===== config.mk =====
export PLATFORM = ihp-sg13g2
export DESIGN_NAME = register_access_controller
export DESIGN_NICKNAME = d
export VERILOG_FILES = /design/src/rtl/register_access_controller_pkg.sv /design/src/rtl/register_access_decode.sv /design/src/rtl/register_access_controller.sv
export SDC_FILE = /design/constraint.sdc
export NUM_CORES = 1
export LEC_CHECK = 0
export BUFFER_PORTS_ARGS = -buffer_cell sg13g2_buf_2
export CORE_ASPECT_RATIO = 1.5
export CORE_MARGIN = 24
export CORE_UTILIZATION = 50
export CTS_BUF_LIST = sg13g2_buf_4 sg13g2_buf_8
export CTS_CLUSTER_SIZE = 8
export DETAILED_ROUTE_END_ITERATION = 6
export PLACE_DENSITY = 0.77
export SLEW_MARGIN = 0
export SYNTH_ARGS = -nofsm -noshare
export SYNTH_HDL_FRONTEND = slang
export SYNTH_SLANG_ARGS = --single-unit

===== constraint.sdc =====
create_clock -name clk -period 2.25 [get_ports clk]
set_clock_uncertainty 0.2 [all_clocks]
set_input_delay 0.1125 -clock clk [delete_from_list [all_inputs] [get_ports clk]]
set_output_delay 0.1125 -clock clk [all_outputs]
set_load 0.01 [all_outputs]

===== src/rtl/register_access_controller_pkg.sv =====
`default_nettype none
// ============================================================================
// register_access_controller_pkg : types shared by the controller and board
// Revision: 1.0
// ============================================================================
package register_access_controller_pkg;

  localparam int DATA_W = 16;
  localparam int SEL_W  = 4;

  typedef enum logic [1:0] {
    A_SEL  = 2'd0,
    D_SEL  = 2'd1,
    A_ZERO = 2'd2,
    A_OFF  = 2'd3
  } register_board_a_mode_t;

  typedef enum logic [3:0] {
    OP_NOP = 4'h0,
    OP_ALU = 4'h1,
    OP_MOV = 4'h2,
    OP_LDI = 4'h3,
    OP_CLR = 4'h4,
    OP_INC = 4'h5
  } opcode_e;

  typedef enum logic [1:0] {
    S_IDLE     = 2'd0,
    S_READ     = 2'd1,
    S_WRITE    = 2'd2,
    S_IMM_WAIT = 2'd3
  } state_e;

  typedef struct packed {
    opcode_e          op;
    logic             legal;
    logic [SEL_W-1:0] rd;
    logic [SEL_W-1:0] ra;
    logic [SEL_W-1:0] rb;
  } decode_t;

endpackage
`default_nettype wire


===== src/rtl/register_access_decode.sv =====
`default_nettype none
// ============================================================================
// register_access_decode : splits an instruction word into opcode and selects
// Revision: 1.0
// ============================================================================
module register_access_decode
  import register_access_controller_pkg::*;
(
  input  logic [DATA_W-1:0] instr_i,
  output decode_t           dec_o
);

  always_comb begin
    dec_o.rd    = instr_i[11:8];
    dec_o.ra    = instr_i[7:4];
    dec_o.rb    = instr_i[3:0];
    dec_o.legal = (instr_i[15:12] <= 4'h5);
    // Undefined opcodes are folded onto NOP so op always holds a named value
    dec_o.op    = dec_o.legal ? opcode_e'(instr_i[15:12]) : OP_NOP;
  end

endmodule
`default_nettype wire


===== src/rtl/register_access_controller.sv =====
`default_nettype none
// ============================================================================
// register_access_controller : sequences register board reads/writes per word
// Revision: 1.0
// ============================================================================
module register_access_controller
  import register_access_controller_pkg::*;
(
  input  logic                   clk,
  input  logic                   n_reset,
  input  logic [DATA_W-1:0]      instr,
  input  logic                   instr_valid,
  output logic                   instr_ready,
  input  logic [DATA_W-1:0]      a_in,
  input  logic [DATA_W-1:0]      alu_result,
  output register_board_a_mode_t a_mode,
  output logic                   n_b_en,
  output logic [SEL_W-1:0]       a_sel,
  output logic [SEL_W-1:0]       b_sel,
  output logic [SEL_W-1:0]       d_sel,
  output logic [DATA_W-1:0]      d,
  output logic                   n_load,
  output logic                   illegal,
  output logic [DATA_W-1:0]      retired_count
);

  state_e                 state_q, state_d;
  opcode_e                op_q, op_d;
  logic [SEL_W-1:0]       rd_q, rd_d;
  logic [DATA_W-1:0]      capture_q, capture_d;
  logic                   ready_q, ready_d;
  register_board_a_mode_t a_mode_q, a_mode_d;
  logic                   n_b_en_q, n_b_en_d;
  logic [SEL_W-1:0]       a_sel_q, a_sel_d;
  logic [SEL_W-1:0]       b_sel_q, b_sel_d;
  logic [SEL_W-1:0]       d_sel_q, d_sel_d;
  logic [DATA_W-1:0]      wdata_q, wdata_d;
  logic                   n_load_q, n_load_d;
  logic                   illegal_q, illegal_d;
  logic [DATA_W-1:0]      count_q, count_d;

  decode_t                dec;
  logic                   accept;
  logic [SEL_W-1:0]       wr_rd;
  logic [DATA_W-1:0]      wr_val;

  register_access_decode u_decode (
    .instr_i (instr),
    .dec_o   (dec)
  );

  assign accept = instr_valid & ready_q;

  // Ready resets low so it first rises on the edge after reset release
  always_ff @(posedge clk or negedge n_reset) begin
    if (!n_reset) begin
      state_q   <= S_IDLE;
      op_q      <= OP_NOP;
      rd_q      <= '0;
      capture_q <= '0;
      ready_q   <= 1'b0;
      a_mode_q  <= A_OFF;
      n_b_en_q  <= 1'b1;
      a_sel_q   <= '0;
      b_sel_q   <= '0;
      d_sel_q   <= '0;
      wdata_q   <= '0;
      n_load_q  <= 1'b1;
      illegal_q <= 1'b0;
      count_q   <= '0;
    end else begin
      state_q   <= state_d;
      op_q      <= op_d;
      rd_q      <= rd_d;
      capture_q <= capture_d;
      ready_q   <= ready_d;
      a_mode_q  <= a_mode_d;
      n_b_en_q  <= n_b_en_d;
      a_sel_q   <= a_sel_d;
      b_sel_q   <= b_sel_d;
      d_sel_q   <= d_sel_d;
      wdata_q   <= wdata_d;
      n_load_q  <= n_load_d;
      illegal_q <= illegal_d;
      count_q   <= count_d;
    end
  end

  always_comb begin
    state_d = state_q;
    case (state_q)
      S_IDLE: begin
        if (accept && dec.legal) begin
          case (dec.op)
            OP_ALU, OP_MOV, OP_INC: state_d = S_READ;
            OP_CLR:                 state_d = S_WRITE;
            OP_LDI:                 state_d = S_IMM_WAIT;
            default:                state_d = S_IDLE;
          endcase
        end
      end
      S_READ:     state_d = S_WRITE;
      S_WRITE:    state_d = S_IDLE;
      S_IMM_WAIT: if (accept) state_d = S_WRITE;
      default:    state_d = S_IDLE;
    endcase
  end

  // Output registers are loaded with the values belonging to state_d
  always_comb begin
    ready_d   = (state_d == S_IDLE) || (state_d == S_IMM_WAIT);
    a_mode_d  = A_OFF;
    n_b_en_d  = 1'b1;
    a_sel_d   = '0;
    b_sel_d   = '0;
    d_sel_d   = '0;
    wdata_d   = '0;
    n_load_d  = 1'b1;
    illegal_d = 1'b0;
    count_d   = count_q;
    op_d      = op_q;
    rd_d      = rd_q;
    capture_d = capture_q;
    wr_rd     = rd_q;
    wr_val    = capture_q;

    case (state_q)
      S_IDLE: begin
        if (accept) begin
          op_d      = dec.op;
          rd_d      = dec.rd;
          illegal_d = ~dec.legal;
          if (dec.legal && dec.op == OP_NOP) count_d = count_q + 16'd1;
          wr_rd     = dec.rd;
          wr_val    = '0;
        end
      end
      S_READ: begin
        case (op_q)
          OP_ALU:  wr_val = alu_result;
          OP_MOV:  wr_val = a_in;
          default: wr_val = a_in + 16'd1;
        endcase
      end
      S_WRITE:    count_d = count_q + 16'd1;
      S_IMM_WAIT: wr_val = instr;
      default:    wr_val = capture_q;
    endcase

    if (state_d == S_READ) begin
      case (dec.op)
        OP_ALU: begin
          a_mode_d = A_SEL;
          a_sel_d  = dec.ra;
          n_b_en_d = 1'b0;
          b_sel_d  = dec.rb;
        end
        OP_MOV: begin
          a_mode_d = A_SEL;
          a_sel_d  = dec.ra;
        end
        default: begin
          a_mode_d = D_SEL;
          d_sel_d  = dec.rd;
        end
      endcase
    end

    // r0 is not writable: the cycle still happens but the strobe stays high
    if (state_d == S_WRITE) begin
      capture_d = wr_val;
      d_sel_d   = wr_rd;
      wdata_d   = wr_val;
      n_load_d  = (wr_rd == 4'd0);
    end
  end

  assign instr_ready   = ready_q;
  assign a_mode        = a_mode_q;
  assign n_b_en        = n_b_en_q;
  assign a_sel         = a_sel_q;
  assign b_sel         = b_sel_q;
  assign d_sel         = d_sel_q;
  assign d             = wdata_q;
  assign n_load        = n_load_q;
  assign illegal       = illegal_q;
  assign retired_count = count_q;

endmodule
`default_nettype wire


Word level (Yosys, flattened, before mapping)

Cells that the tools add are included.

$add $sub $neg: 2
Magnitude comparators: 1
Equal/unequal tests: 15
Mux-type cells: 28
Bitwise logic cells: 2
Reductions and logical operators: 12

Operators with widths:

| kind                    | count |
|---|---|
| $mux W16                | 4 |
| $pmux W16 S2            | 2 |
| $pmux W16 S3            | 1 |
| $mux W4                 | 10 |
| $add A16 B1 Y16 const B | 2 |
| $eq A4 B2 Y1 const B    | 3 |
| $eq A2 B2 Y1 const B    | 4 |
| $eq A4 B1 Y1 const B    | 2 |
| $eq A4 B3 Y1 const B    | 2 |
| $logic_not A4 Y1        | 2 |
| $pmux W2 S4             | 1 |
| $mux W1                 | 6 |
| $mux W2                 | 3 |
| $pmux W2 S3             | 1 |
| $eq A2 B1 Y1 const B    | 2 |
| $le A4 B3 Y1 const B    | 1 |
| $logic_not A2 Y1        | 2 |
| $ne A2 B2 Y1 const B    | 2 |
| $reduce_and A3 Y1       | 1 |
| $reduce_or A3 Y1        | 1 |
| $logic_and A1 B1 Y1     | 2 |
| $reduce_and A2 Y1       | 1 |
| $reduce_bool A2 Y1      | 1 |
| $reduce_or A2 Y1        | 1 |
| 3 further kinds         | 3 |

Register bits after elaboration: 76
Bits of input ports: 51
Output and inout bits: 50
Logic and storage cells: 74

Longest topological paths before layout

Gate-level depths: netlist of run 1.

Word-level depth: 10
Gate-level depth with buffers: 9

Cells and area by module

A second synthesis of run 1 with hierarchy kept.

Cells, all modules: 428
Area, all modules: 6727.4 um2

Modules (own cells, without submodules):

| module                     | times used | cells each | area an instance (um2) | sequential area each (um2) |
|---|---|---|---|---|
| register_access_controller | 1          | 408        | 6573.2                 | 3184.3 |
| register_access_decode     | 1          | 20         | 154.2                  | 0.0 |

Worst setup path before layout of run 1

OpenSTA, ideal clock, no wires.

Kind: flip-flop to flip-flop
Start point: reg state_q[1]
End point: reg capture_q[15]
Setup time: 0.122 ns
Arrival: 0.986 ns
Data required time: 1.928 ns
Path slack: 0.942 ns
Stages on the path, launching flop included: 9
Path buffers: 4
Clock period less this slack: 1.308 ns
Cell sequence: dfrbpq_1 buf_8 nand3b_1 buf_2 nor4_2 or2_1 buf_2 buf_8 mux2_1

Word-level cells in the longest chain between the ends: 3
Elaborated cells between the ends (all ways): 9

Ends and longest elaborated chain:

| what                                 | line                                                                | source |
|---|---|---|
| start, declared                      | register_access_controller.sv:27                                    | `state_e state_q, state_d;` |
| start signal, assigned               | register_access_controller.sv:72                                    | `state_q <= state_d;` |
| $eq A2 B2 Y1 (tied with other cells) | register_access_controller.sv:91, register_access_controller.sv:127 |  |
| $pmux W2 S4                          | register_access_controller.sv:91                                    | `case (state_q)` |
| $eq A2 B2 Y1                         | register_access_controller.sv:170                                   | `if (state_d == S_WRITE) begin` |
| end signal, assigned                 | register_access_controller.sv:75                                    | `capture_q <= capture_d;` |
| end, declared                        | register_access_controller.sv:30                                    | `logic [DATA_W-1:0] capture_q, capture_d;` |

Several ways; a longest one is shown, not always the timed one.
A chain may end at the register's enable or synchronous reset.

Worst setup path after layout of run 1

Start point: reg op_q[1]
End point: reg wdata_q[8], in the netlist d[8]

Word-level cells in the longest chain between the ends: 4
Elaborated cells between the ends (all ways): 5

Ends and longest elaborated chain:

| what                                         | line                              | source |
|---|---|---|
| start, declared                              | register_access_controller.sv:28  | `opcode_e op_q, op_d;` |
| start signal, assigned                       | register_access_controller.sv:73  | `op_q <= op_d;` |
| $eq A4 B2 Y1 or $eq A4 B1 Y1 (tied branches) | register_access_controller.sv:139 | `case (op_q)` |
| $pmux W16 S2 (*)                             | register_access_controller.sv:139 |  |
| $pmux W16 S3 (*)                             | register_access_controller.sv:127 | `case (state_q)` |
| $mux W16 (*)                                 | register_access_controller.sv:170 |  |
| net wdata_d[8]                               | register_access_controller.sv:37  | `logic [DATA_W-1:0] wdata_q, wdata_d;` |
| end signal, assigned                         | register_access_controller.sv:82  | `wdata_q <= wdata_d;` |
| end, declared                                | register_access_controller.sv:37  |  |

Mark *: on every way through the listed nets, which the timed path passes. The rest lies on a longest branch.

==> results of run 1 <==
==> final cells by class <==
type	instances	area, sq um	share of cell area [%]
clock buffer	17	392	4.47
clock inverter	1	5.44	0.0621
inverter	30	165	1.88
multi-input combinational	277	3020	34.5
sequential	63	3090	35.2
timing repair buffer	190	2090	23.9
==> per-layer routing <==
| metal | wire length (um) | vias to the layer above | track usage, % | part of all wire (%) |
|---|---|---|---|---|
| Metal3 | 6140 | 189 | 11.2 | 36 |
| Metal1 | - | 1807 | - | - |
| Metal2 | 9620 | 1655 | 24.8 | 56 |
| Metal5 | 25 | - | 0 | 0.15 |
| Metal4 | 1250 | 5 | 0.386 | 7.3 |
==> placed cells by master, fill, tap and decap left out, types with 7 or more instances in the layout <==
cell           count
buf_2            103
dfrbpq_1          63
dlygate4sd3_1     58
o21ai_1           35
inv_1             30
buf_1             29
nand2_1           26
nor2_1            22
and2_1            19
a221oi_1          19
a21oi_1           17
nand3_1           16
buf_8             16
nand2b_1          13
xnor2_1           13
mux2_1            12
a21o_1            11
nand3b_1          10
nor4_2             8
nor3_1             8
nand4_1            8
a22oi_1            7
==> worst max path at each step <==
stage,from,endpoint,slack [ns],cells past startpoint
3_3_place_gp,instr_ready$_DFF_PN0_,capture_q[14]$_DFFE_PN0P_,0.59,6
3_5_place_dp,instr_ready$_DFF_PN0_,capture_q[14]$_DFFE_PN0P_,0.54,6
4_1_cts,op_q[1]$_DFFE_PN0P_,d[8]$_DFF_PN0_,0.17,7
5_1_grt,op_q[1]$_DFFE_PN0P_,d[8]$_DFF_PN0_,0.05,7
6_report,op_q[1]$_DFFE_PN0P_,d[8]$_DFF_PN0_,0.13,7
2_1_floorplan,state_q[1]$_DFF_PN0_,capture_q[15]$_DFFE_PN0P_,0.94,8
==> cells by family after synthesis <==
family / Yosys count / share of synthesized area (%)
AND/OR/NAND/NOR: 156 / 23.1
flip-flops: 63 / 46.1
multiplexers: 12 / 3.25
XOR/XNOR: 19 / 4.12
AO/OA/AOI/OAI: 90 / 14.6
buffers and inverters: 60 / 8.83
==> registers in the layout (all words and copies together), names as in the netlist, 2 cells and up <==
register       cells
b_sel              4
retired_count     16
op_q               3
a_mode             2
d                 16
rd_q               4
d_sel              4
state_q            2
capture_q          4
a_sel              4
==> where the power goes <==
part | switching (uW) | internal, uW | total (uW)
Clock | 302 | 536 | 838
Combinational | 301 | 280 | 581
Sequential | 56.7 | 1680 | 1740
Total | 660 | 2500 | 3160
==> tightest hold or removal path, stage by stage <==
cell and delay [ns]:
buf_2 0.08, nand3_1 0.06, nor4_2 0.07, a221oi_1 0.14
nor2_1 0.05
==> metrics by stage <==
step / instances / total power [uW] / hold WS (ns) / cell area [sq um] / util (%)
3_5_place_dp: 502 / 2250 / 0.0744 / 7420 / 57.9
3_3_place_gp: 502 / 2230 / 0.0707 / 7420 / 57.9
6_report: 578 / 3160 / 0.0208 / 8760 / 68.4
2_1_floorplan: 400 / 2080 / -0.000962 / 6700 / -
5_1_grt: 578 / 3290 / 0.0405 / 8760 / 68.4
4_1_cts: 578 / 3160 / 0.00400 / 8760 / 68.4
==> out/metrics.yaml, run 1 <==
cp_data_arrival_time_ns: 2.13
cp_max_fo: 8
h-tree-depth: 4
worstHoldPathCells: 5
fin_crit_ns: 2.12
pre_cts_ws_ns: 0.543
peakVddDrop_mv: 2.30
routed_wl_um: 17000
wl_per_cell_um: 29.5
synthTopCellsByArea: "dfrbpq_1 46%, o21ai_1 4.7%, a221oi_1 4.1%"
start_util_pct: 52.3
syn_to_final_growth_pct: 30.8
cts_tree: "built"
via_count: 3656
hpwl_um: 12800
tns_ns: 0
holdCritPathClass: "input port to flip-flop"
clk_path_buf_depth: 2
r2r_slack_ns: 0.13
postRouteAntennaNets: 0
synth.top_cells.by_count: "63 x dfrbpq_1, 35 x o21ai_1, 29 x inv_1"
antenna_found_initial: 0
layout-drive-gt1-share_pct: 24.2
crit_chain: "buf_1, nand2b_1, o21ai_1, mux2_1, dlygate4sd3_1, a221oi_1, dlygate4sd3_1"
synth_cell_types: 36
clock_latency_ns: 0.33
port_buffers: 100
hold_viol: 0
hold_buffers: 58
post-cts-setup-buffer-count: 0
whs_endpoint: "d[14]$_DFF_PN0_"
grt_start_max_net_pins: 17
first_pass_iters: 4
max_freq_ghz: 0.472
fillers: 592
nets: 630
startpoint_type: "flip-flop"
critical_path_required_ns: 2.26
yosys.cell_count.top_type: "dfrbpq_1"
crit_family: "buffers and inverters"
die-height_um: 190
yosysSeqAreaShare_pct: 46.1
worst_setup_path_end_kind: "flip-flop"
grt_use_total_pct: 8.73
cts_buffers: 17
antennaDiodeCount: 0
drtIter0Drc: 288
drv_fanout: 1
grt_pass1_vias: 3514
synth_ff_type: "dfrbpq_1"
routabilityCongestion: 0.541
status: "finished with violations"
synth-warning-count: 1
die_w_um: 142
min_from: "a_in[12]"
ctsResizeCount: 0
synth-seq-cells: 63
drv_cap: 0
crit_buf_inv: 3
period_share_pct: 94.2
tap_cells: 0
slew_viol_final: 0
crit-reg2reg-launch: "op_q[1]$_DFFE_PN0P_"
vias_per_cell: 6.33
synth_cells: 400
cp_slowest_stage_delay_ns: 0.40
fin_ws_ns: 0.130
synth_largest_area_cell: "dfrbpq_1"
root_buffer: "buf_4"
rr_endpoint: "d[8]$_DFF_PN0_"
io_pins: 101
cts.sinks: 63
cts.clk_slew.worst_paths_ns: 0.03
dieArea_sq_um: 27000
violations: "fanout limit"
drt_drc_violations_left: 0
power_leakage_uw: 0.322
core-area_sq_um: 12800
rr_worst_depth: 7
syn_nets: 451
grt_pass1_wl_um: 25600
power-per-cell-area_nw_per_um2: 361
finalSetupViolCount: 0
rows: 36
avgSynthCellArea_sq_um: 16.7
tightest_slew_ns: 0.438
cpMaxStageDelayCell: "dlygate4sd3_1"
netlist_area_sq_um: 6700
path_common_cell: "dlygate4sd3_1"
critPathKind: "flip-flop to flip-flop"
maxSlewHeadroom_pct: 82.5
grt-ovfl-total: 0
rsz0062_at_grt: "no"
synth_top_area_share_pct: 46.1
No activity file was read; power rests on OpenSTA's default activity.
==> inputs of run 2 (changes only) <==
Settings changed: CTS_BUF_LIST sg13g2_buf_4 sg13g2_buf_8 to sg13g2_buf_8.
==> out/metrics.yaml, run 2 (synthesis gave the netlist of run 1 again) <==
tightest_slew_ns: 0.437
most-common-layout-cells: "103 x buf_2, 63 x dfrbpq_1, 37 x dlygate4sd3_1, 35 x o21ai_1, 30 x inv_1"
drv_fanout: 1
layout-drive-gt1-share_pct: 25.1
hpwl_um: 12800
grt_start_max_net_pins: 17
pre_cts_ws_ns: 0.543
violations: "fanout limit"
root_buffer: "buf_8"
first_pass_iters: 5
startpoint_type: "input port"
critical_path_required_ns: 2.15
drv_cap: 0
cp_max_fo: 5
path_common_cell: "dlygate4sd3_1"
grt-ovfl-total: 0
status: "finished with violations"
grt_use_total_pct: 8.48
ctsResizeCount: 0
wl_per_cell_um: 29.6
finalSetupViolCount: 0
h-tree-depth: 4
cp_data_arrival_time_ns: 1.98
p_total_uw: 3130
routed_wl_um: 16500
tns_ns: 0
cpMaxStageDelayCell: "dlygate4sd3_1"
slew_viol_final: 0
fin_ws_ns: 0.178
antenna_found_initial: 0
hold_viol: 0
cts.sinks: 63
dieArea_sq_um: 27000
io_pins: 101
worst_setup_path_end_kind: "flip-flop"
worstHoldPathCells: 4
use_metal2_pct: 23.5
clock_latency_ns: 0.22
register_area_sq_um: 3090
r2r_slack_ns: 0.26
max_freq_ghz: 0.483
holdCritPathClass: "input port to flip-flop"
port_buffers: 100
drtIter0Drc: 235
antennaDiodeCount: 0
routabilityCongestion: 0.541
crit_chain: "dlygate4sd3_1, buf_2, nand3b_1, nor2_1, nand2_2, nor4_2, and2_1, dlygate4sd3_1"
crit_start: "instr_valid"
crit-reg2reg-launch: "op_q[1]$_DFFE_PN0P_"
cts_tree: "built"
clk_path_buf_depth: 2
cts.clk_slew.worst_paths_ns: 0.03
drt_drc_violations_left: 0
period_share_pct: 92.1
multi_input_area_sq_um: 3020
start_util_pct: 52.3
syn_to_final_growth_pct: 25.8
min_from: "a_in[4]"
vias_per_cell: 6.37
maxSlewHeadroom_pct: 82.6
cp_slowest_stage_delay_ns: 0.36
peakVddDrop_mv: 3.25
via_count: 3550
die_w_um: 142
grtUsagemetal3_pct: 11.2
fin_crit_ns: 2.07
die-height_um: 190
postRouteAntennaNets: 0
fillers: 631
tap_cells: 0
layout_commonest_cell: "buf_2"
grt_pass1_wl_um: 24800
busiest_layer: "Metal2"
rsz0062_at_grt: "no"
core-area_sq_um: 12800
rows: 36
grt_pass1_vias: 3433
place_inst: 502
cts_buffers: 17
power-per-cell-area_nw_per_um2: 371
global_route.usage.metal4_pct: 0.605
critPathKind: "input port to flip-flop"
nets: 609
rr_worst_depth: 7
final_cells: 557
power_leakage_uw: 0.334
[run 2: changes by cell type in the layout (fill, tap and decap cells not counted), sizes merged]
cell,change
dlygate4sd3,-21
[run 2: final timing paths]
check                                           endpoint
max                                   b_sel[0]$_DFF_PN0_
min                                       d[4]$_DFF_PN0_
max reg2reg                               d[5]$_DFF_PN0_
min reg2reg                retired_count[15]$_DFFE_PN0P_
max in group asynchronous   retired_count[7]$_DFFE_PN0P_
min in group asynchronous      capture_q[11]$_DFFE_PN0P_
[run 2: where the power goes]
group          switching, uW  internal (uW)
clock                    299            549
sequential              56.3           1680
combinational            294            243
total                    649           2480
[run 2: critical path: cells and delay by family]
| kind | cells | cell delay (ns) |
|---|---|---|
| simple gates | 5 | 1.06 |
| buf+inv | 3 | 0.80 |
[run 2: cell type report]
class	count	area share (%)
Timing Repair Buffer	169	20.8
Clock buffer	17	4.76
Clock inverter	1	0.0646
Sequential cell	63	36.6
Multi-Input combinational cell	277	35.8
Inverter	30	1.96
[run 2: what timing repair did]
item                      4_1_cts  5_1_grt
setup buffers                   0        0
hold endpoints to repair       35        0
hold buffers                   37        0
[run 2: routing by layer]
| layer | vias up | wire (um) |
|---|---|---|
| Metal5 | - | 0 |
| Metal4 | 0 | 927 |
| Metal3 | 142 | 6140 |
| Metal2 | 1646 | 9390 |
| Metal1 | 1762 | - |
[run 2: stage by stage]
stage          cell area (sq um)  hold slack (ns)  utilization (%)
2_1_floorplan               6700        -0.000962                -
3_3_place_gp                7420           0.0707             57.9
3_5_place_dp                7420           0.0744             57.9
4_1_cts                     8430          0.00439             65.8
5_1_grt                     8430           0.0253             65.8
6_report                    8430           0.0193             65.8
